**src/rtl/alu_arbiter_if.sv**
```systemverilog
// Request fan-in and shared response channel of alu_arbiter.
// master: requesters and response consumer; slave: the arbiter.
interface alu_arbiter_if #(
  parameter int WIDTH   = 32,
  parameter int NUM_REQ = 4
);
  localparam int ID_W = $clog2(NUM_REQ);

  logic [NUM_REQ-1:0]       req_valid;
  logic [NUM_REQ-1:0]       req_ready;
  logic [NUM_REQ*WIDTH-1:0] req_op1;
  logic [NUM_REQ*WIDTH-1:0] req_op2;
  logic [NUM_REQ*4-1:0]     req_opcode;
  logic                     rsp_valid;
  logic                     rsp_ready;
  logic [ID_W-1:0]          rsp_id;
  logic [WIDTH-1:0]         rsp_result;
  logic                     busy;

  modport master (
    output req_valid, req_op1, req_op2,
    output req_opcode, rsp_ready,
    input  req_ready, rsp_valid, rsp_id,
    input  rsp_result, busy
  );

  modport slave (
    input  req_valid, req_op1, req_op2,
    input  req_opcode, rsp_ready,
    output req_ready, rsp_valid, rsp_id,
    output rsp_result, busy
  );
endinterface

```
**src/rtl/alu_arbiter.sv**
```systemverilog
// Shares one ALU between NUM_REQ requesters: grant, execute, respond.
// Define ALU_ARB_RR_EN for round-robin; default is fixed priority.
module alu_arbiter #(
  parameter int WIDTH   = 32,
  parameter int NUM_REQ = 4
) (
  input  logic         clk,
  input  logic         rst_n,
  alu_arbiter_if.slave bus
);
  localparam int ID_W = $clog2(NUM_REQ);

  typedef enum logic [1:0] {
    S_IDLE,
    S_EXEC,
    S_RESP
  } state_t;

  state_t           r_state;
  state_t           w_next;
  logic             w_any;
  logic             w_gnt;
  logic [ID_W-1:0]  w_gid;
  logic [WIDTH-1:0] w_op1;
  logic [WIDTH-1:0] w_op2;
  logic [3:0]       w_opc;
  logic [WIDTH-1:0] w_alu;
  logic [WIDTH-1:0] r_op1;
  logic [WIDTH-1:0] r_op2;
  logic [3:0]       r_opc;
  logic [ID_W-1:0]  r_gid;
  logic [WIDTH-1:0] r_result;
  logic [ID_W-1:0]  r_rid;

  assign w_any = |bus.req_valid;
  assign w_gnt = (r_state == S_IDLE) && w_any;

`ifdef ALU_ARB_RR_EN
  logic [ID_W-1:0] r_ptr;

  function automatic logic [ID_W-1:0] rr_idx(
    input logic [ID_W-1:0] p,
    input int              k
  );
    return ID_W'((int'(p) + k) % NUM_REQ);
  endfunction

  // Descending scan so the nearest index after the pointer wins.
  always_comb begin
    w_gid = '0;
    for (int k = NUM_REQ; k >= 1; k--) begin
      if (bus.req_valid[rr_idx(r_ptr, k)])
        w_gid = rr_idx(r_ptr, k);
    end
  end

  always_ff @(posedge clk or negedge rst_n) begin
    if (!rst_n)
      r_ptr <= ID_W'(NUM_REQ - 1);
    else if (w_gnt)
      r_ptr <= w_gid;
  end
`else
  always_comb begin
    w_gid = '0;
    for (int k = NUM_REQ - 1; k >= 0; k--) begin
      if (bus.req_valid[ID_W'(k)])
        w_gid = ID_W'(k);
    end
  end
`endif

  always_comb begin
    w_op1 = '0;
    w_op2 = '0;
    w_opc = '0;
    for (int i = 0; i < NUM_REQ; i++) begin
      if (w_gid == ID_W'(i)) begin
        w_op1 = bus.req_op1[i*WIDTH +: WIDTH];
        w_op2 = bus.req_op2[i*WIDTH +: WIDTH];
        w_opc = bus.req_opcode[i*4 +: 4];
      end
    end
  end

  always_comb begin
    w_alu = '0;
    case (r_opc)
      4'd1:    w_alu = r_op1 + r_op2;
      4'd2:    w_alu = r_op1 - r_op2;
      4'd3:    w_alu = r_op1 & r_op2;
      4'd4:    w_alu = r_op1 | r_op2;
      4'd5:    w_alu = r_op1 ^ r_op2;
      default: w_alu = '0;
    endcase
  end

  always_comb begin
    w_next = r_state;
    unique case (r_state)
      S_IDLE:  if (w_any) w_next = S_EXEC;
      S_EXEC:  w_next = S_RESP;
      S_RESP:  if (bus.rsp_ready) w_next = S_IDLE;
      default: w_next = S_IDLE;
    endcase
  end

  always_ff @(posedge clk or negedge rst_n) begin
    if (!rst_n)
      r_state <= S_IDLE;
    else
      r_state <= w_next;
  end

  always_ff @(posedge clk or negedge rst_n) begin
    if (!rst_n) begin
      r_op1    <= '0;
      r_op2    <= '0;
      r_opc    <= '0;
      r_gid    <= '0;
      r_result <= '0;
      r_rid    <= '0;
    end else begin
      if (w_gnt) begin
        r_op1 <= w_op1;
        r_op2 <= w_op2;
        r_opc <= w_opc;
        r_gid <= w_gid;
      end
      if (r_state == S_EXEC) begin
        r_result <= w_alu;
        r_rid    <= r_gid;
      end
    end
  end

  assign bus.req_ready  = w_gnt ? (NUM_REQ'(1) << w_gid) : '0;
  assign bus.rsp_valid  = (r_state == S_RESP);
  assign bus.rsp_id     = r_rid;
  assign bus.rsp_result = r_result;
  assign bus.busy       = (r_state != S_IDLE);
endmodule
```
**src/flat_wrapper.sv**
```systemverilog
// flat-port wrapper written by rule: the top's interface ports become plain ports
module alu_arbiter_flat 
#(
  parameter int WIDTH   = 32,
  parameter int NUM_REQ = 4
)
  (clk, rst_n, bus_req_valid, bus_req_op1, bus_req_op2, bus_req_opcode, bus_rsp_ready, bus_req_ready, bus_rsp_valid, bus_rsp_id, bus_rsp_result, bus_busy);
  alu_arbiter_if #(.WIDTH(WIDTH), .NUM_REQ(NUM_REQ)) bus_i ();
  input  logic clk;
  input  logic rst_n;
  input wire logic [$bits(bus_i.req_valid)-1:0] bus_req_valid;
  input wire logic [$bits(bus_i.req_op1)-1:0] bus_req_op1;
  input wire logic [$bits(bus_i.req_op2)-1:0] bus_req_op2;
  input wire logic [$bits(bus_i.req_opcode)-1:0] bus_req_opcode;
  input wire logic [$bits(bus_i.rsp_ready)-1:0] bus_rsp_ready;
  output wire logic [$bits(bus_i.req_ready)-1:0] bus_req_ready;
  output wire logic [$bits(bus_i.rsp_valid)-1:0] bus_rsp_valid;
  output wire logic [$bits(bus_i.rsp_id)-1:0] bus_rsp_id;
  output wire logic [$bits(bus_i.rsp_result)-1:0] bus_rsp_result;
  output wire logic [$bits(bus_i.busy)-1:0] bus_busy;
  assign bus_i.req_valid = bus_req_valid;
  assign bus_i.req_op1 = bus_req_op1;
  assign bus_i.req_op2 = bus_req_op2;
  assign bus_i.req_opcode = bus_req_opcode;
  assign bus_i.rsp_ready = bus_rsp_ready;
  assign bus_req_ready = bus_i.req_ready;
  assign bus_rsp_valid = bus_i.rsp_valid;
  assign bus_rsp_id = bus_i.rsp_id;
  assign bus_rsp_result = bus_i.rsp_result;
  assign bus_busy = bus_i.busy;
  alu_arbiter #(.WIDTH(WIDTH), .NUM_REQ(NUM_REQ)) u_core (.clk(clk), .rst_n(rst_n), .bus(bus_i));
endmodule
```
**config.mk**
```make
export PLATFORM = asap7
export DESIGN_NAME = alu_arbiter_flat
export DESIGN_NICKNAME = d
export VERILOG_FILES = /design/src/rtl/alu_arbiter_if.sv /design/src/rtl/alu_arbiter.sv /design/src/flat_wrapper.sv
export SDC_FILE = /design/constraint.sdc
export NUM_CORES = 1
export LEC_CHECK = 0
export BUFFER_PORTS_ARGS = -buffer_cell BUFx3_ASAP7_75t_R
export CAP_MARGIN = 25
export CORE_ASPECT_RATIO = 1.5
export CORE_MARGIN = 0.5
export CORE_UTILIZATION = 45
export CORNER = BC
export DETAILED_ROUTE_END_ITERATION = 8
export MAX_ROUTING_LAYER = M5
export PLACE_DENSITY = 0.67
export SYNTH_ARGS = -nofsm -noshare
export SYNTH_HDL_FRONTEND = slang
export SYNTH_SLANG_ARGS = --single-unit
```
**constraint.sdc**
```tcl
# times in ps, capacitances in fF
create_clock -name clk -period 500 [get_ports clk]
set_clock_uncertainty 5 [all_clocks]
set_input_delay 25 -clock clk [delete_from_list [all_inputs] [get_ports clk]]
set_output_delay 25 -clock clk [all_outputs]
set_load 5 [all_outputs]
```
**asap7_excerpts/config.mk**
```make
# From asap7/config.mk (excerpt)
# The design's config.mk overrides what is set with ?=.
export DONT_USE_CELLS          = *x1p*_ASAP7* *xp*_ASAP7*
export DONT_USE_CELLS          += SDF* ICG*
export PLACE_DENSITY ?= 0.60
export MIN_ROUTING_LAYER       ?= M2
export MIN_CLK_ROUTING_LAYER   ?= M4
export MAX_ROUTING_LAYER       ?= M7
```
**asap7_excerpts/tech.lef**
```lef
# From asap7/lef/asap7_tech_1x_201209.lef (excerpt)
LAYER M1
  TYPE ROUTING ;
  DIRECTION VERTICAL ;
  PITCH 0.036 ;
  WIDTH 0.018 ;
END M1
LAYER M2
  TYPE ROUTING ;
  DIRECTION HORIZONTAL ;
  WIDTH 0.018 ;
  PITCH 0.045 0.036 ;
END M2
LAYER M3
  TYPE ROUTING ;
  DIRECTION VERTICAL ;
  PITCH 0.036 ;
  WIDTH 0.018 ;
END M3
LAYER M4
  TYPE ROUTING ;
  DIRECTION HORIZONTAL ;
  PITCH 0.048 ;
  WIDTH 0.024 ;
END M4
LAYER M5
  TYPE ROUTING ;
  DIRECTION VERTICAL ;
  PITCH 0.048 ;
  WIDTH 0.024 ;
END M5
LAYER M6
  TYPE ROUTING ;
  DIRECTION HORIZONTAL ;
  PITCH 0.064 ;
  WIDTH 0.032 ;
END M6
LAYER M7
  TYPE ROUTING ;
  DIRECTION VERTICAL ;
  PITCH 0.064 ;
  WIDTH 0.032 ;
  TYPE ROUTING ;
  DIRECTION VERTICAL ;
END M7
# From asap7/lef/asap7sc7p5t_28_R_1x_220121a.lef (excerpt)
SITE asap7sc7p5t
  CLASS CORE ;
  SIZE 0.054 BY 0.270 ;
END asap7sc7p5t
```
**asap7_excerpts/setRC.tcl**
```tcl
# From asap7/setRC.tcl (excerpt)
# Resistance in kohm and capacitance in fF, per um of wire. Final timing uses extracted values instead.
set_layer_rc -layer M2 -resistance 4.62311E-02 -capacitance 1.84542E-01
set_layer_rc -layer M3 -resistance 3.63251E-02 -capacitance 1.53955E-01
set_layer_rc -layer M4 -resistance 2.03083E-02 -capacitance 1.89434E-01
set_layer_rc -layer M5 -resistance 1.93005E-02 -capacitance 1.71593E-01
set_layer_rc -layer M6 -resistance 1.18619E-02 -capacitance 1.76146E-01
set_layer_rc -layer M7 -resistance 1.25311E-02 -capacitance 1.47030E-01
set_wire_rc -signal -resistance 3.23151E-02 -capacitance 1.73323E-01
set_wire_rc -clock -resistance 5.13971E-02 -capacitance 1.44549E-01
```
**asap7_excerpts/cells.lib**
```liberty
/* Parts of the Liberty data used for synthesis and timing (excerpt, values as in the source). It
   holds, for a selection of cell families, the type with the most instances after synthesis of the
   first run. Some cells of the worst setup path after layout of the first run are included. Delay
   tables are given for some arcs of that path. Units and nominal conditions, the same in each file,
   are given once. Other cells, attributes and tables are omitted. */
/* asap7/lib/NLDM/asap7sc7p5t_AO_RVT_FF_nldm_211120.lib.gz */
library (asap7sc7p5t_AO_RVT_FF_nldm_211120) {
  delay_model : table_lookup;
  capacitive_load_unit (1,ff);
  leakage_power_unit : "1pW";
  time_unit : "1ps";
  voltage_unit : "1V";
  nom_temperature : 0;
  nom_voltage : 0.77;
  operating_conditions (PVT_0P77V_0C) {
    process : 1;
    temperature : 0;
    voltage : 0.77;
  }
  cell (AO21x1_ASAP7_75t_R) {
    area : 0.08748;
    leakage_power () {
      value : 82.0151;
    }
    pin (Y) {
      direction : output;
      function : "(A1 * A2) + (B)";
    }
    pin (A1) {
      direction : input;
      capacitance : 0.620008;
    }
    pin (A2) {
      direction : input;
      capacitance : 0.634173;
    }
    pin (B) {
      direction : input;
      capacitance : 0.634463;
    }
  }
}
/* asap7/lib/NLDM/asap7sc7p5t_INVBUF_RVT_FF_nldm_220122.lib.gz */
library (asap7sc7p5t_INVBUF_RVT_FF_nldm_211120) {
  cell (INVx1_ASAP7_75t_R) {
    area : 0.04374;
    leakage_power () {
      value : 32.6162;
    }
    pin (Y) {
      direction : output;
      function : "!A";
    }
    pin (A) {
      direction : input;
      capacitance : 0.683716;
    }
  }
}
/* asap7/lib/NLDM/asap7sc7p5t_OA_RVT_FF_nldm_211120.lib.gz */
library (asap7sc7p5t_OA_RVT_FF_nldm_211120) {
  lu_table_template (delay_template_7x7_x1) {
    variable_1 : input_net_transition;
    variable_2 : total_output_net_capacitance;
  }
  cell (OA31x2_ASAP7_75t_R) {
    area : 0.2187;
    pin (Y) {
      direction : output;
      function : "(A1 * B1) + (A2 * B1) + (A3 * B1)";
      timing () {
        related_pin : "A1";
        timing_sense : positive_unate;
        timing_type : combinational;
        cell_rise (delay_template_7x7_x1) {
          index_1 ("5, 10, 20, 40, 80, 160, 320");
          index_2 ("1.44, 2.88, 5.76, 11.52, 23.04, 46.08, 92.16");
          values ( \
            "21.0511, 23.8419, 28.512, 36.7296, 52.238, 82.7789, 143.637", \
            "22.3755, 25.1763, 29.8385, 38.0545, 53.5683, 84.1128, 144.973", \
            "25.3348, 28.122, 32.7643, 41.0009, 56.5075, 87.0541, 147.914", \
            "30.8592, 33.5804, 38.0418, 46.3204, 61.8335, 92.373, 153.235", \
            "38.2093, 41.0814, 45.8251, 54.1132, 69.7657, 100.368, 161.205", \
            "48.9583, 52.0288, 56.8919, 65.2259, 80.7966, 111.488, 172.451", \
            "64.2234, 67.7271, 72.8456, 81.3841, 97.205, 127.558, 188.547" \
          );
        }
      }
    }
    pin (A1) {
      direction : input;
      capacitance : 0.976859;
    }
    pin (A2) {
      direction : input;
      capacitance : 0.981166;
    }
    pin (A3) {
      direction : input;
      capacitance : 1.15869;
    }
    pin (B1) {
      direction : input;
      capacitance : 0.556164;
    }
  }
}
/* asap7/lib/NLDM/asap7sc7p5t_SIMPLE_RVT_FF_nldm_211120.lib.gz */
library (asap7sc7p5t_SIMPLE_RVT_FF_nldm_250407) {
  lu_table_template (delay_template_7x7) {
    variable_1 : input_net_transition;
    variable_2 : total_output_net_capacitance;
  }
  cell (OR2x2_ASAP7_75t_R) {
    area : 0.08748;
    pin (Y) {
      direction : output;
      function : "(A) + (B)";
      timing () {
        related_pin : "B";
        timing_sense : positive_unate;
        timing_type : combinational;
        cell_rise (delay_template_7x7) {
          index_1 ("5, 10, 20, 40, 80, 160, 320");
          index_2 ("1.44, 2.88, 5.76, 11.52, 23.04, 46.08, 92.16");
          values ( \
            "13.5232, 15.8733, 20.0137, 27.7897, 43.0677, 73.4896, 134.273", \
            "15.043, 17.3886, 21.5341, 29.3215, 44.5975, 75.0388, 135.819", \
            "17.8193, 20.1622, 24.3099, 32.0981, 47.3896, 77.8063, 138.588", \
            "21.6832, 24.0893, 28.3038, 36.1642, 51.4196, 81.8846, 142.66", \
            "26.7702, 29.2902, 33.576, 41.4152, 56.7025, 87.1543, 147.935", \
            "33.2783, 36.071, 40.5396, 48.4281, 63.6392, 94.0728, 154.962", \
            "41.3801, 44.5787, 49.4787, 57.5926, 72.8219, 103.213, 164.019" \
          );
        }
      }
    }
    pin (A) {
      direction : input;
      capacitance : 0.574119;
    }
    pin (B) {
      direction : input;
      capacitance : 0.572042;
    }
  }
}
/* asap7/lib/NLDM/asap7sc7p5t_SEQ_RVT_FF_nldm_220123.lib */
library (asap7sc7p5t_SEQ_RVT_FF_nldm_220123) {
  cell (DFFASRHQNx1_ASAP7_75t_R) {
    area : 0.37908;
    leakage_power () {
      value : 190.671;
    }
    pin (QN) {
      direction : output;
      function : "IQN";
    }
    pin (CLK) {
      direction : input;
      capacitance : 0.503152;
    }
    pin (D) {
      direction : input;
      capacitance : 0.623429;
    }
    pin (RESETN) {
      direction : input;
      capacitance : 0.802909;
    }
    pin (SETN) {
      direction : input;
      capacitance : 1.16446;
    }
    ff (IQN,IQNN) {
      clear : "!SETN";
      clocked_on : "CLK";
      next_state : "!D";
      preset : "!RESETN";
    }
  }
}
```
Use of the excerpt's cells after synthesis of the first run
{"lib_cell": "INVx1", "count": 118, "total_area_um2": 5.161}
{"lib_cell": "DFFASRHQNx1", "count": 104, "total_area_um2": 39.424}
{"lib_cell": "AO21x1", "count": 86, "total_area_um2": 7.523}
{"lib_cell": "OR2x2", "count": 30, "total_area_um2": 2.624}
{"lib_cell": "OA31x2", "count": 10, "total_area_um2": 2.187}
{"lib_cell": "other types (48)", "count": 723, "total_area_um2": 86.766}
{"lib_cell": "total", "count": 1071, "total_area_um2": 143.686}

Worst setup path after layout of the first run, arc by arc
With extracted wires. A load is pins plus wire; the timer also models wire resistance, so a delay can differ from the table's value at that load.
{"block": "layout_path_start", "path_kind": "register to register", "launch_clock_arrival_ps": 45.1}
{"lib_cell": "DFFASRHQNx1", "pins": "CLK->QN", "edge_in_out": "rise->rise", "input_wire_delay_ps": 0.0, "input_transition_ps": 15.9, "load_fF": 12.72, "cell_delay_ps": 77.1}
{"lib_cell": "INVx1", "pins": "A->Y", "edge_in_out": "rise->fall", "input_wire_delay_ps": 2.1, "input_transition_ps": 87.9, "load_fF": 5.78, "cell_delay_ps": 36.5}
{"lib_cell": "OR3x1", "pins": "A->Y", "edge_in_out": "fall->fall", "input_wire_delay_ps": 0.2, "input_transition_ps": 47.8, "load_fF": 1.43, "cell_delay_ps": 30.4}
{"lib_cell": "AND2x2", "pins": "B->Y", "edge_in_out": "fall->fall", "input_wire_delay_ps": 0.1, "input_transition_ps": 13.2, "load_fF": 0.98, "cell_delay_ps": 15.9}
{"lib_cell": "XNOR2x2", "pins": "B->Y", "edge_in_out": "fall->fall", "input_wire_delay_ps": 0.1, "input_transition_ps": 7.2, "load_fF": 2.89, "cell_delay_ps": 21.4}
{"lib_cell": "FAx1", "pins": "B->CON", "edge_in_out": "fall->rise", "input_wire_delay_ps": 0.5, "input_transition_ps": 13.7, "load_fF": 3.43, "cell_delay_ps": 31.6}
{"lib_cell": "NOR2x1", "pins": "B->Y", "edge_in_out": "rise->fall", "input_wire_delay_ps": 0.2, "input_transition_ps": 57.1, "load_fF": 1.07, "cell_delay_ps": 14.3}
{"lib_cell": "OA221x2", "pins": "B2->Y", "edge_in_out": "fall->fall", "input_wire_delay_ps": 0.1, "input_transition_ps": 16.8, "load_fF": 1.76, "cell_delay_ps": 26.7}
{"lib_cell": "OR4x1", "pins": "B->Y", "edge_in_out": "fall->fall", "input_wire_delay_ps": 0.3, "input_transition_ps": 11.6, "load_fF": 2.12, "cell_delay_ps": 29.9}
{"lib_cell": "AO211x2", "pins": "A2->Y", "edge_in_out": "fall->fall", "input_wire_delay_ps": 0.5, "input_transition_ps": 17.8, "load_fF": 2.73, "cell_delay_ps": 21.5}
{"lib_cell": "AO21x1", "pins": "A2->Y", "edge_in_out": "fall->fall", "input_wire_delay_ps": 0.6, "input_transition_ps": 11.6, "load_fF": 4.13, "cell_delay_ps": 23.8}
{"lib_cell": "AOI21x1", "pins": "A1->Y", "edge_in_out": "fall->rise", "input_wire_delay_ps": 1.1, "input_transition_ps": 25.0, "load_fF": 4.37, "cell_delay_ps": 20.5}
{"lib_cell": "OR2x2", "pins": "B->Y", "edge_in_out": "rise->rise", "input_wire_delay_ps": 1.1, "input_transition_ps": 32.6, "load_fF": 1.78, "cell_delay_ps": 20.8}
{"lib_cell": "AND4x1", "pins": "B->Y", "edge_in_out": "rise->rise", "input_wire_delay_ps": 0.1, "input_transition_ps": 9.4, "load_fF": 0.98, "cell_delay_ps": 22.2}
{"lib_cell": "OA31x2", "pins": "A1->Y", "edge_in_out": "rise->rise", "input_wire_delay_ps": 0.0, "input_transition_ps": 12.7, "load_fF": 0.80, "cell_delay_ps": 21.9}
{"block": "layout_capture", "arrival_time_ps": 466.5, "required_time_ps": 527.5, "slack_ps": 61.1}

==> summary.md, run 1 <==
| Metric | Value |
|---|---|
| Layout Cells excl Fill | 1,721 |
| N_diodes | 0 |
| Resize count post-CTS | 0 |
| RSZ-0062 raised after global routing | false |
| Critical Path RT | 528 ps |
| Row cnt | 80 |
| PortBufs | 179 |
| Number of nets in the layout | 1,837 |
| Vias in the first global route | ~12,000 |
| Dpl hpwl | just under 3000 um |
| R2R cell count | 14 |
| DRT iter0 DRCs | roughly 340 |
| Share of cells above drive strength 1 | 0.534 |
| Routed Wire Length | 3920 um |
| Startpoint Class | flop |
| Period utilization | 0.878 |
| Final setup viols | 0 |
| Hold EP | u_core.r_op1[23] |
| GRT Util Overall | 0.172 |
| Area contributors post-synth | DFFASRHQNx1, AO222x2, AO21x1 |
| WS Path Type | reg -> reg |
| Worst skew pair latency | 47 ps |
| Worst r2r dst | u_core.bus.rsp_result[26] |
| CP delay by family, top | simple AND/OR/NAND/NOR gates |
| CTS Buf Count | 9 |
| Count of state elements after synthesis | 104 |
| Vias/cell | 7.45 |
| Seq/Total Area, Yosys | 0.274 |
| Postcts setup bufs | 0 |
| Wl on M2 | 1360 um |
| Slew HR | 0.350 |
| Hold Crit Depth | 3 |
| M4 routed WL | 286 um |
| Minimum clock period | 439 ps |
| CTS Hold Bufs | 239 |
| R2R Path Start | u_core.r_opc[0] |
| Global-route wire length before repair | 6030 um |
| Clock root cell | BUFx8 |
| Max Slew Vio Count | 0 |
| Post-synthesis cell type count | 53 |
| Drt drc | 0 |
| Max Root-Sink Buffers | 2 |
| Most frequent cell after synthesis | INVx1 |
| Die ar. | around 360 sq um |
| Hold Fails Final Rpt | 0 |
| Per-cell routed wire length | 2.28 um |
| Final setup TNS | 0 ps |
| Crit end category | flop |
| Leading area contributor after synthesis | DFFASRHQNx1 |
| Routed length on M3 | 2150 um |
| Sum of buffers and inverters on the critical path | 1 |
| Crit Path Max Fanout | 13 |
| Syn Area/Cell | 0.134 sq um |
| Core Box Area | 314 sq um |
| CTS H-tree depth | 3 |
| Slew @ Worst Pin | 208 ps |
| Worst Hold Class | in -> reg |
| Static Leak | 102 nW |
| CTS tree | done |
| Reg-to-reg setup timing slack | between 60 and 70 ps |
| Synth top area share | 0.274 |
| FF/Latch Area | 39.4 sq um |
| Antenna Nets Post-Route | 0 |
| Die height | 22.9 um |
| P&R area growth vs syn | 28.7% |
| Multi-input gate area | 92.7 sq um |
| Clock sink count | 104 |
| Overflow after GRT | 0 |
| Filler Cell Count | 1,725 |
| MaxCap Viol Count | 0 |
| VDD IR-drop max | 5.33 mV |
| PD cells | 23,400 nW/um^2 |
| Drt pass-1 iters | 4 |
| Largest net degree at the start of global routing | 71 |
| Ys async rst share | 1.00 |
| I/O pin count | 319 |
| Min-delay src | bus_req_op1[23] |
| Vias after detailed routing | 12,822 |
| Synth Warn # | 1 |
| Main synth FF type | DFFASRHQNx1 |
| Status | complete, no violations |
| Dpl cells | roughly 1,400 |
| CP arrival | 466 ps |
| CP cell instances | INVx1 > OR3x1 > AND2x2 > XNOR2x2 > FAx1 > NOR2x1 > OA221x2 > OR4x1 > AO211x2 > AO21x1 > AOI21x1 > OR2x2 > AND4x1 > OA31x2 |
| Initial Utilization | 0.458 |
| Synth Instances | 1,071 |
| CTS clk-pin slew, worst paths | between 15 and 20 ps |
| Placed Area | 164 sq um |
| Fmax | 2.28 GHz |
| Top post-synthesis cells by count | INVx1, DFFASRHQNx1, AO21x1 |
| Die W | between 15 and 20 um |
| Post-Syn Area | about 140 sq um |
| Slowest stage cell, crit path | DFFASRHQNx1 |
| CP max stage delay | between 70 and 80 ps |
| Final instance area | 185 sq um |
| RePlAce Congestion | 0.685 |
## layout by cell type (no fill, tap or decap), types with 9 or more instances in the layout
cell         netlist  final
XOR2x2            16     16
AO221x1           29     29
AO222x2           68     68
AO21x1            86     86
OAI21x1           19     19
DFFASRHQNx1      104    104
AND3x1            28     28
OR3x1             42     42
XNOR2x2           44     44
OA31x2            10     10
AND2x2            44     44
TIEHIx1            1    104
AOI211x1          14     14
BUFx2             65    259
NAND2x1           31     31
NAND3x1           11     10
AND4x1            21     20
OR4x1             15     15
NOR2x1            49     49
OR2x2             30     30
BUFx8              0      9
INVx1            118    118
OA211x2           33     33
BUFx3              8    188
AND5x1            10     10
AOI21x1           11     11
MAJx2             17     17
OA21x2            57     57
## worst max-delay path by stage
stage | from | end | slack, ps | cells after the start
after global placement | u_core.r_opc[0] | u_core.bus.rsp_result[26] | 68 | 14
final | u_core.r_opc[0] | u_core.bus.rsp_result[26] | 61 | 14
after detailed placement | u_core.r_opc[0] | u_core.bus.rsp_result[26] | 67 | 14
after global routing | u_core.r_opc[0] | u_core.bus.rsp_result[26] | 49 | 14
after CTS | u_core.r_opc[0] | u_core.bus.rsp_result[26] | 63 | 14
after floorplan | u_core.r_opc[3] | u_core.bus.rsp_result[26] | 91 | 16
## metal layers
metal / track usage / part of all wire
M4: 0.0234 / 0.073
M3: 0.300 / 0.55
M6: - / 0
M7: - / 0
M5: 0.0344 / 0.032
M2: 0.278 / 0.35
## registers in the layout, summed over array words and instances, names as in the netlist
| signal | flops |
|---|---|
| u_core.bus.rsp_id | 1 |
| u_core.r_gid | 1 |
| u_core.r_opc | 4 |
| u_core.bus.rsp_result | 32 |
| u_core.r_op2 | 32 |
| u_core.r_state | 2 |
| u_core.r_op1 | 32 |
## report_power, final
group / switching [mW] / internal, mW
Clock: 0.119 / 0.0896
Sequential: 0.269 / 0.557
Combinational: 1.57 / 1.73
## through the flow
stage / util / hold WS (ps) / worst slack (ps) / power (mW)
3_5_place_dp: 0.522 / 24.6 / 66.8 / 3.94
5_1_grt: 0.590 / 0.0326 / 49.2 / 4.48
6_report: 0.590 / 0.945 / 61.1 / 4.34
3_3_place_gp: 0.520 / 33.9 / 68.0 / 3.91
2_1_floorplan: - / 3.10 / 90.9 / 3.56
4_1_cts: 0.585 / 0.000583 / 63.2 / 4.32
## kinds of logic after synthesis
group,synth area share
simple gates,0.212
compound gates,0.342
fa+ha+maj,0.0169
xor+xnor,0.0731
flops,0.274
other cells,0.000609
buf+inv,0.0812
## worst reg2reg max path, stage by stage (launching register included)
cell and delay (ps):
DFFASRHQNx1 77, INVx1 39, OR3x1 31, AND2x2 16
XNOR2x2 21, FAx1 32, NOR2x1 14, OA221x2 27
OR4x1 30, AO211x2 22, AO21x1 24, AOI21x1 22
OR2x2 22, AND4x1 22, OA31x2 22
## final cells by class
cell class,instances,share of cell area
tap,160,0.0252
tie,107,0.0253
clock buffer,9,0.00851
multi-input combinational,766,0.501
sequential,104,0.213
inverter,119,0.0283
timing repair buffer,450,0.195
clock inverter,6,0.00402
Power figures use the tool's default switching activity.
==> run 2: changes to the inputs <==
==> constraint.sdc (replaced) <==
# times in ps, capacitances in fF
create_clock -name clk -period 420 [get_ports clk]
set_clock_uncertainty 5 [all_clocks]
set_input_delay 21 -clock clk [delete_from_list [all_inputs] [get_ports clk]]
set_output_delay 21 -clock clk [all_outputs]
set_load 5 [all_outputs]
==> summary.md, run 2 (synthesis results as in run 1) <==
| Metric | Value |
|---|---|
| Clock root cell | BUFx8 (unchanged) |
| MaxCap Viol Count | 0 (unchanged) |
| Slowest stage cell, crit path | DFFASRHQNx1 (unchanged) |
| Global-route wire length before repair | 6230 um (was 6030 um) |
| CTS tree | done (unchanged) |
| Final setup viols | 0 (unchanged) |
| Antenna Nets Post-Route | 0 (unchanged) |
| Number of nets in the layout | 1,876 (was 1,837) |
| Status | complete, no violations (unchanged) |
| CP arrival | 422 ps (was 466 ps) |
| Period utilization | 0.942 (was 0.878) |
| Final setup TNS | 0 ps (unchanged) |
| DRT iter0 DRCs | 319 (was 335) |
| Vias after detailed routing | 13,102 (was 12,822) |
| CP dominant cell by count | OR3x1 |
| Die height | 22.9 um (unchanged) |
| CTS H-tree depth | 3 (unchanged) |
| Static Leak | 105 nW (was 102 nW) |
| Routed Wire Length | 4030 um (was 3920 um) |
| Most frequent cells in the layout | BUFx2, BUFx3, INVx1, DFFASRHQNx1, TIEHIx1 (unchanged) |
| Placed Area | 166 sq um (was 164 sq um) |
| Max Root-Sink Buffers | 2 (unchanged) |
| R2R Path Start | u_core.r_op2[3] (was u_core.r_opc[0]) |
| Initial Utilization | 0.458 (unchanged) |
| Dpl cells | 1,468 (was 1,447) |
| N_diodes | 0 (unchanged) |
| CP max stage delay | 59 ps (was 77 ps) |
| I/O pin count | 319 (unchanged) |
| Overflow after GRT | 0 (unchanged) |
| Drt drc | 0 (unchanged) |
| Fmax | 2.53 GHz (was 2.28 GHz) |
| Hold Fails Final Rpt | 0 (unchanged) |
| Worst skew pair latency | 45 ps (was 47 ps) |
| Row cnt | 80 (unchanged) |
| Largest net degree at the start of global routing | 71 (unchanged) |
| CTS clk-pin slew, worst paths | 16 ps (was 19 ps) |
| VDD IR-drop max | 6.40 mV (was 5.33 mV) |
| PD cells | 27,900 nW/um^2 (was 23,400 nW/um^2) |
| Vias in the first global route | 12,286 (was 12,002) |
| Die ar. | 357 sq um (unchanged) |
| Slew @ Worst Pin | 204 ps (was 208 ps) |
| Crit. Startpoint | u_core.r_op2[3] (was u_core.r_opc[0]) |
| Core Box Area | 314 sq um (unchanged) |
| CTS Buf Count | 9 (unchanged) |
| Vias/cell | 7.44 (was 7.45) |
| PortBufs | 179 (unchanged) |
| P&R area growth vs syn | 30.9% (was 28.7%) |
| GRT Util Overall | 0.178 (was 0.172) |
| Minimum clock period | 396 ps (was 439 ps) |
| Slew HR | 0.364 (was 0.350) |
| RePlAce Congestion | 0.710 (was 0.685) |
| CP cell instances | AND4x2 > AND5x2 > NOR2x1 > XNOR2x1 > OR3x1 > OA221x2 > OA211x2 > AO21x1 > OR3x1 > NOR3x1 > OA31x2 (was INVx1 > OR3x1 > AND2x2 > XNOR2x2 > FAx1 > NOR2x1 > OA221x2 > OR4x1 > AO211x2 > AO21x1 > AOI21x1 > OR2x2 > AND4x1 > OA31x2) |
| WS Path Type | reg -> reg (unchanged) |
| Worst Hold Class | in -> async (was in -> reg) |
| Drt pass-1 iters | 4 (unchanged) |
| Critical Path RT | 446 ps (was 528 ps) |
| Share of cells above drive strength 1 | 0.546 (was 0.534) |
| Clock sink count | 104 (unchanged) |
| Die W | 15.6 um (unchanged) |
| Resize count post-CTS | 0 (unchanged) |
| Crit end category | flop (unchanged) |
| Max Slew Vio Count | 0 (unchanged) |
| Dpl hpwl | 2870 um (was 2880 um) |
| Layout Cells excl Fill | 1,760 (was 1,721) |
| Hold WS | 7.93 ps (was 0.945 ps) |
| Final instance area | 188 sq um (was 185 sq um) |
| Startpoint Class | flop (unchanged) |
| RSZ-0062 raised after global routing | false (unchanged) |
| Crit Path Max Fanout | 14 (was 13) |
| Per-cell routed wire length | 2.29 um (was 2.28 um) |
| Commonest non-fill, non-tap cell in the layout | BUFx2 (unchanged) |
==> run 2: layout make-up <==
class | instances | area, sq um
Multi-Input combinational cell | 766 | 92.7
Fill cell | 1635 | 126
Sequential cell | 104 | 39.4
Clock inverter | 4 | 0.335
Clock buffer | 11 | 1.98
Timing Repair Buffer | 489 | 39.1
Inverter | 119 | 5.23
Tap cell | 160 | 4.67
Tie cell | 107 | 4.68
==> run 2: repair_timing <==
action / CTS / global route
hold buffers: 277 / 0
hold endpoints to repair: 99 / 0
setup buffers: 0 / 0
setup endpoints to repair: 0 / 0
==> run 2: per-stage QoR <==
step | setup slack [ps] | util | power [mW]
2_1_floorplan | 10.9 | - | 4.24
3_3_place_gp | 35.9 | 0.527 | 4.71
3_5_place_dp | 34.2 | 0.528 | 4.73
4_1_cts | 29.3 | 0.599 | 5.22
5_1_grt | 20.2 | 0.599 | 5.41
6_report | 24.3 | 0.599 | 5.25
==> run 2: where the power goes <==
group	internal (mW)	switching, mW
Clock	0.130	0.140
Sequential	0.664	0.248
Combinational	2.10	1.97
Total	2.89	2.36
==> run 2: worst paths after layout <==
path	slack (ps)	cells after the start	endpoint
worst max-delay path	24	11	u_core.bus.rsp_result[25]
min in group clk	10	5	u_core.r_state[1]
worst min register to register	34	1	u_core.bus.rsp_result[18]
max in group asynchronous	331	4	u_core.r_op2[26]
worst max register to register	24	11	u_core.bus.rsp_result[25]
worst min-delay path	8	3	u_core.r_op1[20]
==> run 2: worst max-delay path, delay by kind of cell, from the launching register on <==
family | cells | cell delay [ps]
DFF | 1 | 59
xor gates and xnor gates | 1 | 27
and+or+nand+nor | 6 | 181
AOI/OAI and AO/OA | 4 | 99
==> run 2: per-layer routing <==
metal | wire length, um | GRT usage | part of all wire | up-vias
M2 | 1360 | 0.285 | 0.34 | 7258
M6 | 0 | - | 0 | 0
M4 | 317 | 0.0265 | 0.079 | 118
M7 | 0 | - | 0 | -
M1 | - | - | - | 4941
M5 | 104 | 0.0315 | 0.026 | 0
M3 | 2240 | 0.316 | 0.56 | 785
==> run 3: changes to the inputs <==
--- a/config.mk
+++ b/config.mk
@@ -11,9 +11,11 @@
 export CORE_MARGIN = 0.5
 export CORE_UTILIZATION = 45
 export CORNER = BC
+export CTS_CLUSTER_SIZE = 12
 export DETAILED_ROUTE_END_ITERATION = 8
 export MAX_ROUTING_LAYER = M5
 export PLACE_DENSITY = 0.67
+export REMOVE_ABC_BUFFERS = 1
 export SYNTH_ARGS = -nofsm -noshare
 export SYNTH_HDL_FRONTEND = slang
 export SYNTH_SLANG_ARGS = --single-unit
==> summary.md, run 3 (synthesis results as in run 1) <==
| Metric | Value |
|---|---|
| Die height | 22.9 um (unchanged) |
| Minimum clock period | 400 ps (was 396 ps) |
| Final setup TNS | 0 ps (unchanged) |
| Crit end category | flop (unchanged) |
| Dpl hpwl | 3000 um (was 2870 um) |
| Number of nets in the layout | 1,878 (was 1,876) |
| Die W | 15.6 um (unchanged) |
| Slew HR | 0.234 (was 0.364) |
| GRT M4 Usage | 0.0178 (was 0.0265) |
| Final core occ | 0.601 (was 0.599) |
| CP arrival | 427 ps (was 422 ps) |
| MaxCap Viol Count | 0 (unchanged) |
| Status | complete, no violations (unchanged) |
| Resize count post-CTS | 0 (unchanged) |
| CTS Hold Bufs | 277 (unchanged) |
| R2R Path Start | u_core.r_opc[3] (was u_core.r_op2[3]) |
| Overflow after GRT | 0 (unchanged) |
| Clock sink count | 104 (unchanged) |
| Global-route wire length before repair | 6280 um (was 6230 um) |
| Dpl cells | 1,470 (was 1,468) |
| Antenna Nets Post-Route | 0 (unchanged) |
| CTS Buf Count | 9 (unchanged) |
| Commonest non-fill, non-tap cell in the layout | BUFx2 (unchanged) |
| Clock root cell | BUFx8 (unchanged) |
| Crit. Startpoint | u_core.r_opc[3] (was u_core.r_op2[3]) |
| Critical Path RT | 448 ps (was 446 ps) |
| CTS tree | done (unchanged) |
| Period utilization | 0.951 (was 0.942) |
| Reg-to-reg setup timing slack | 20 ps (was 24 ps) |
| Static Leak | 105 nW (about the same) |
| Crit Path Max Fanout | 5 (was 14) |
| Vias/cell | 7.47 (was 7.44) |
| WS Path Type | reg -> reg (unchanged) |
| PD cells | 27,900 nW/um^2 (about the same) |
| DRT iter0 DRCs | 310 (was 319) |
| Placed Area | 166 sq um (about the same) |
| Per-cell routed wire length | 2.34 um (was 2.29 um) |
| Max Slew Vio Count | 0 (unchanged) |
| Startpoint Class | flop (unchanged) |
| Max Root-Sink Buffers | 2 (unchanged) |
| Most frequent cells in the layout | BUFx2, BUFx3, INVx1, DFFASRHQNx1, TIEHIx1 (unchanged) |
| I/O pin count | 319 (unchanged) |
| CTS H-tree depth | 3 (unchanged) |
| Drt drc | 0 (unchanged) |
| N_diodes | 0 (unchanged) |
| P&R area growth vs syn | 31.2% (was 30.9%) |
| Layout Cells excl Fill | 1,763 (was 1,760) |
| Hold WS | 7.95 ps (was 7.93 ps) |
| Routing usage on M2 | 0.262 (was 0.285) |
| Slew @ Worst Pin | 245 ps (was 204 ps) |
| Final instance area | 189 sq um (was 188 sq um) |
| M3 Use GR | 0.343 (was 0.316) |
| Fmax | 2.50 GHz (was 2.53 GHz) |
| RSZ-0062 raised after global routing | false (unchanged) |
| Initial Utilization | 0.458 (unchanged) |
| Routed Wire Length | 4120 um (was 4030 um) |
| Worst skew pair latency | 45 ps (about the same) |
| PortBufs | 179 (unchanged) |
| Hold Fails Final Rpt | 0 (unchanged) |
| Postcts setup bufs | 0 (unchanged) |
| Worst r2r dst | u_core.bus.rsp_result[26] (was u_core.bus.rsp_result[25]) |
| Filler Cell Count | 1,763 (was 1,635) |
| Vias in the first global route | 12,595 (was 12,286) |
| GRT Util Overall | 0.180 (was 0.178) |
| Final setup viols | 0 (unchanged) |
| R2R cell count | 14 (was 11) |
| Core Box Area | 314 sq um (unchanged) |
| RePlAce Congestion | 0.656 (was 0.710) |
| Worst Hold Class | in -> async (unchanged) |
| VDD IR-drop max | 8.74 mV (was 6.40 mV) |
| Drt pass-1 iters | 4 (unchanged) |
| Largest net degree at the start of global routing | 71 (unchanged) |
| Vias after detailed routing | 13,171 (was 13,102) |
| Share of cells above drive strength 1 | 0.546 (about the same) |
| CTS clk-pin slew, worst paths | 17 ps (was 16 ps) |
| Busiest grt layer | M3 (unchanged) |
| Die ar. | 357 sq um (unchanged) |
| Row cnt | 80 (unchanged) |
[run 3: changes by cell type in the layout (fill, tap and decap cells not counted)]
cell / before / now
BUFx16f: 0 / 1
BUFx3: 206 / 208
INVx4: 1 / 4
BUFx8: 10 / 9
BUFx12: 1 / 0
BUFx6f: 6 / 5
INVx3: 3 / 2
CKINVDCx6p67: 0 / 1
[run 3: worst max path at each step]
| stage | endpoint | slack, ps |
|---|---|---|
| floorplan | u_core.bus.rsp_result[26] | -67 |
| finish | u_core.bus.rsp_result[26] | 20 |
| global route | u_core.bus.rsp_result[26] | 12 |
| global placement | u_core.bus.rsp_result[26] | 29 |
| CTS | u_core.bus.rsp_result[26] | 23 |
| detailed placement | u_core.bus.rsp_result[26] | 27 |
[run 3: where the power goes]
part           switching [mW]  internal, mW  total [mW]
Clock                   0.149         0.109       0.259
Combinational            1.98          2.11        4.08
Sequential              0.258         0.663       0.922
Total                    2.38          2.88        5.26
[run 3: layout make-up]
| type | instances | area [sq um] | share of cell area |
|---|---|---|---|
| multi-input combinational | 766 | 92.7 | 0.491 |
| timing repair buffer | 491 | 39.4 | 0.209 |
| sequential | 104 | 39.4 | 0.209 |
| inverter | 119 | 5.23 | 0.0278 |
| tie | 107 | 4.68 | 0.0248 |
| tap | 160 | 4.67 | 0.0247 |
| clock buffer | 9 | 1.57 | 0.00835 |
| clock inverter | 7 | 0.875 | 0.00464 |
[run 3: per-stage QoR]
stage,power [mW],setup slack (ps)
finish,5.26,20.4
global route,5.41,12.1
CTS,5.24,23.0
detailed placement,4.76,26.7
global placement,4.74,28.7
floorplan,4.15,-66.5
[run 3: critical path, stage by stage (launching register included)]
cell         delay (ps)
DFFASRHQNx1          53
NAND2x1              29
OR3x1                20
AND2x2               16
XNOR2x2              27
FAx1                 32
NOR2x1               15
OA221x2              28
OR4x1                31
AO211x2              22
AO21x1               22
AOI21x1              19
OR2x2                20
AND4x1               22
OA31x2               22
[run 3: per-layer routing]
layer	wire length [um]	part of all wire
M4	262	0.064
M2	1300	0.32
M6	0	0
M3	2410	0.58
M5	149	0.036
M7	0	0
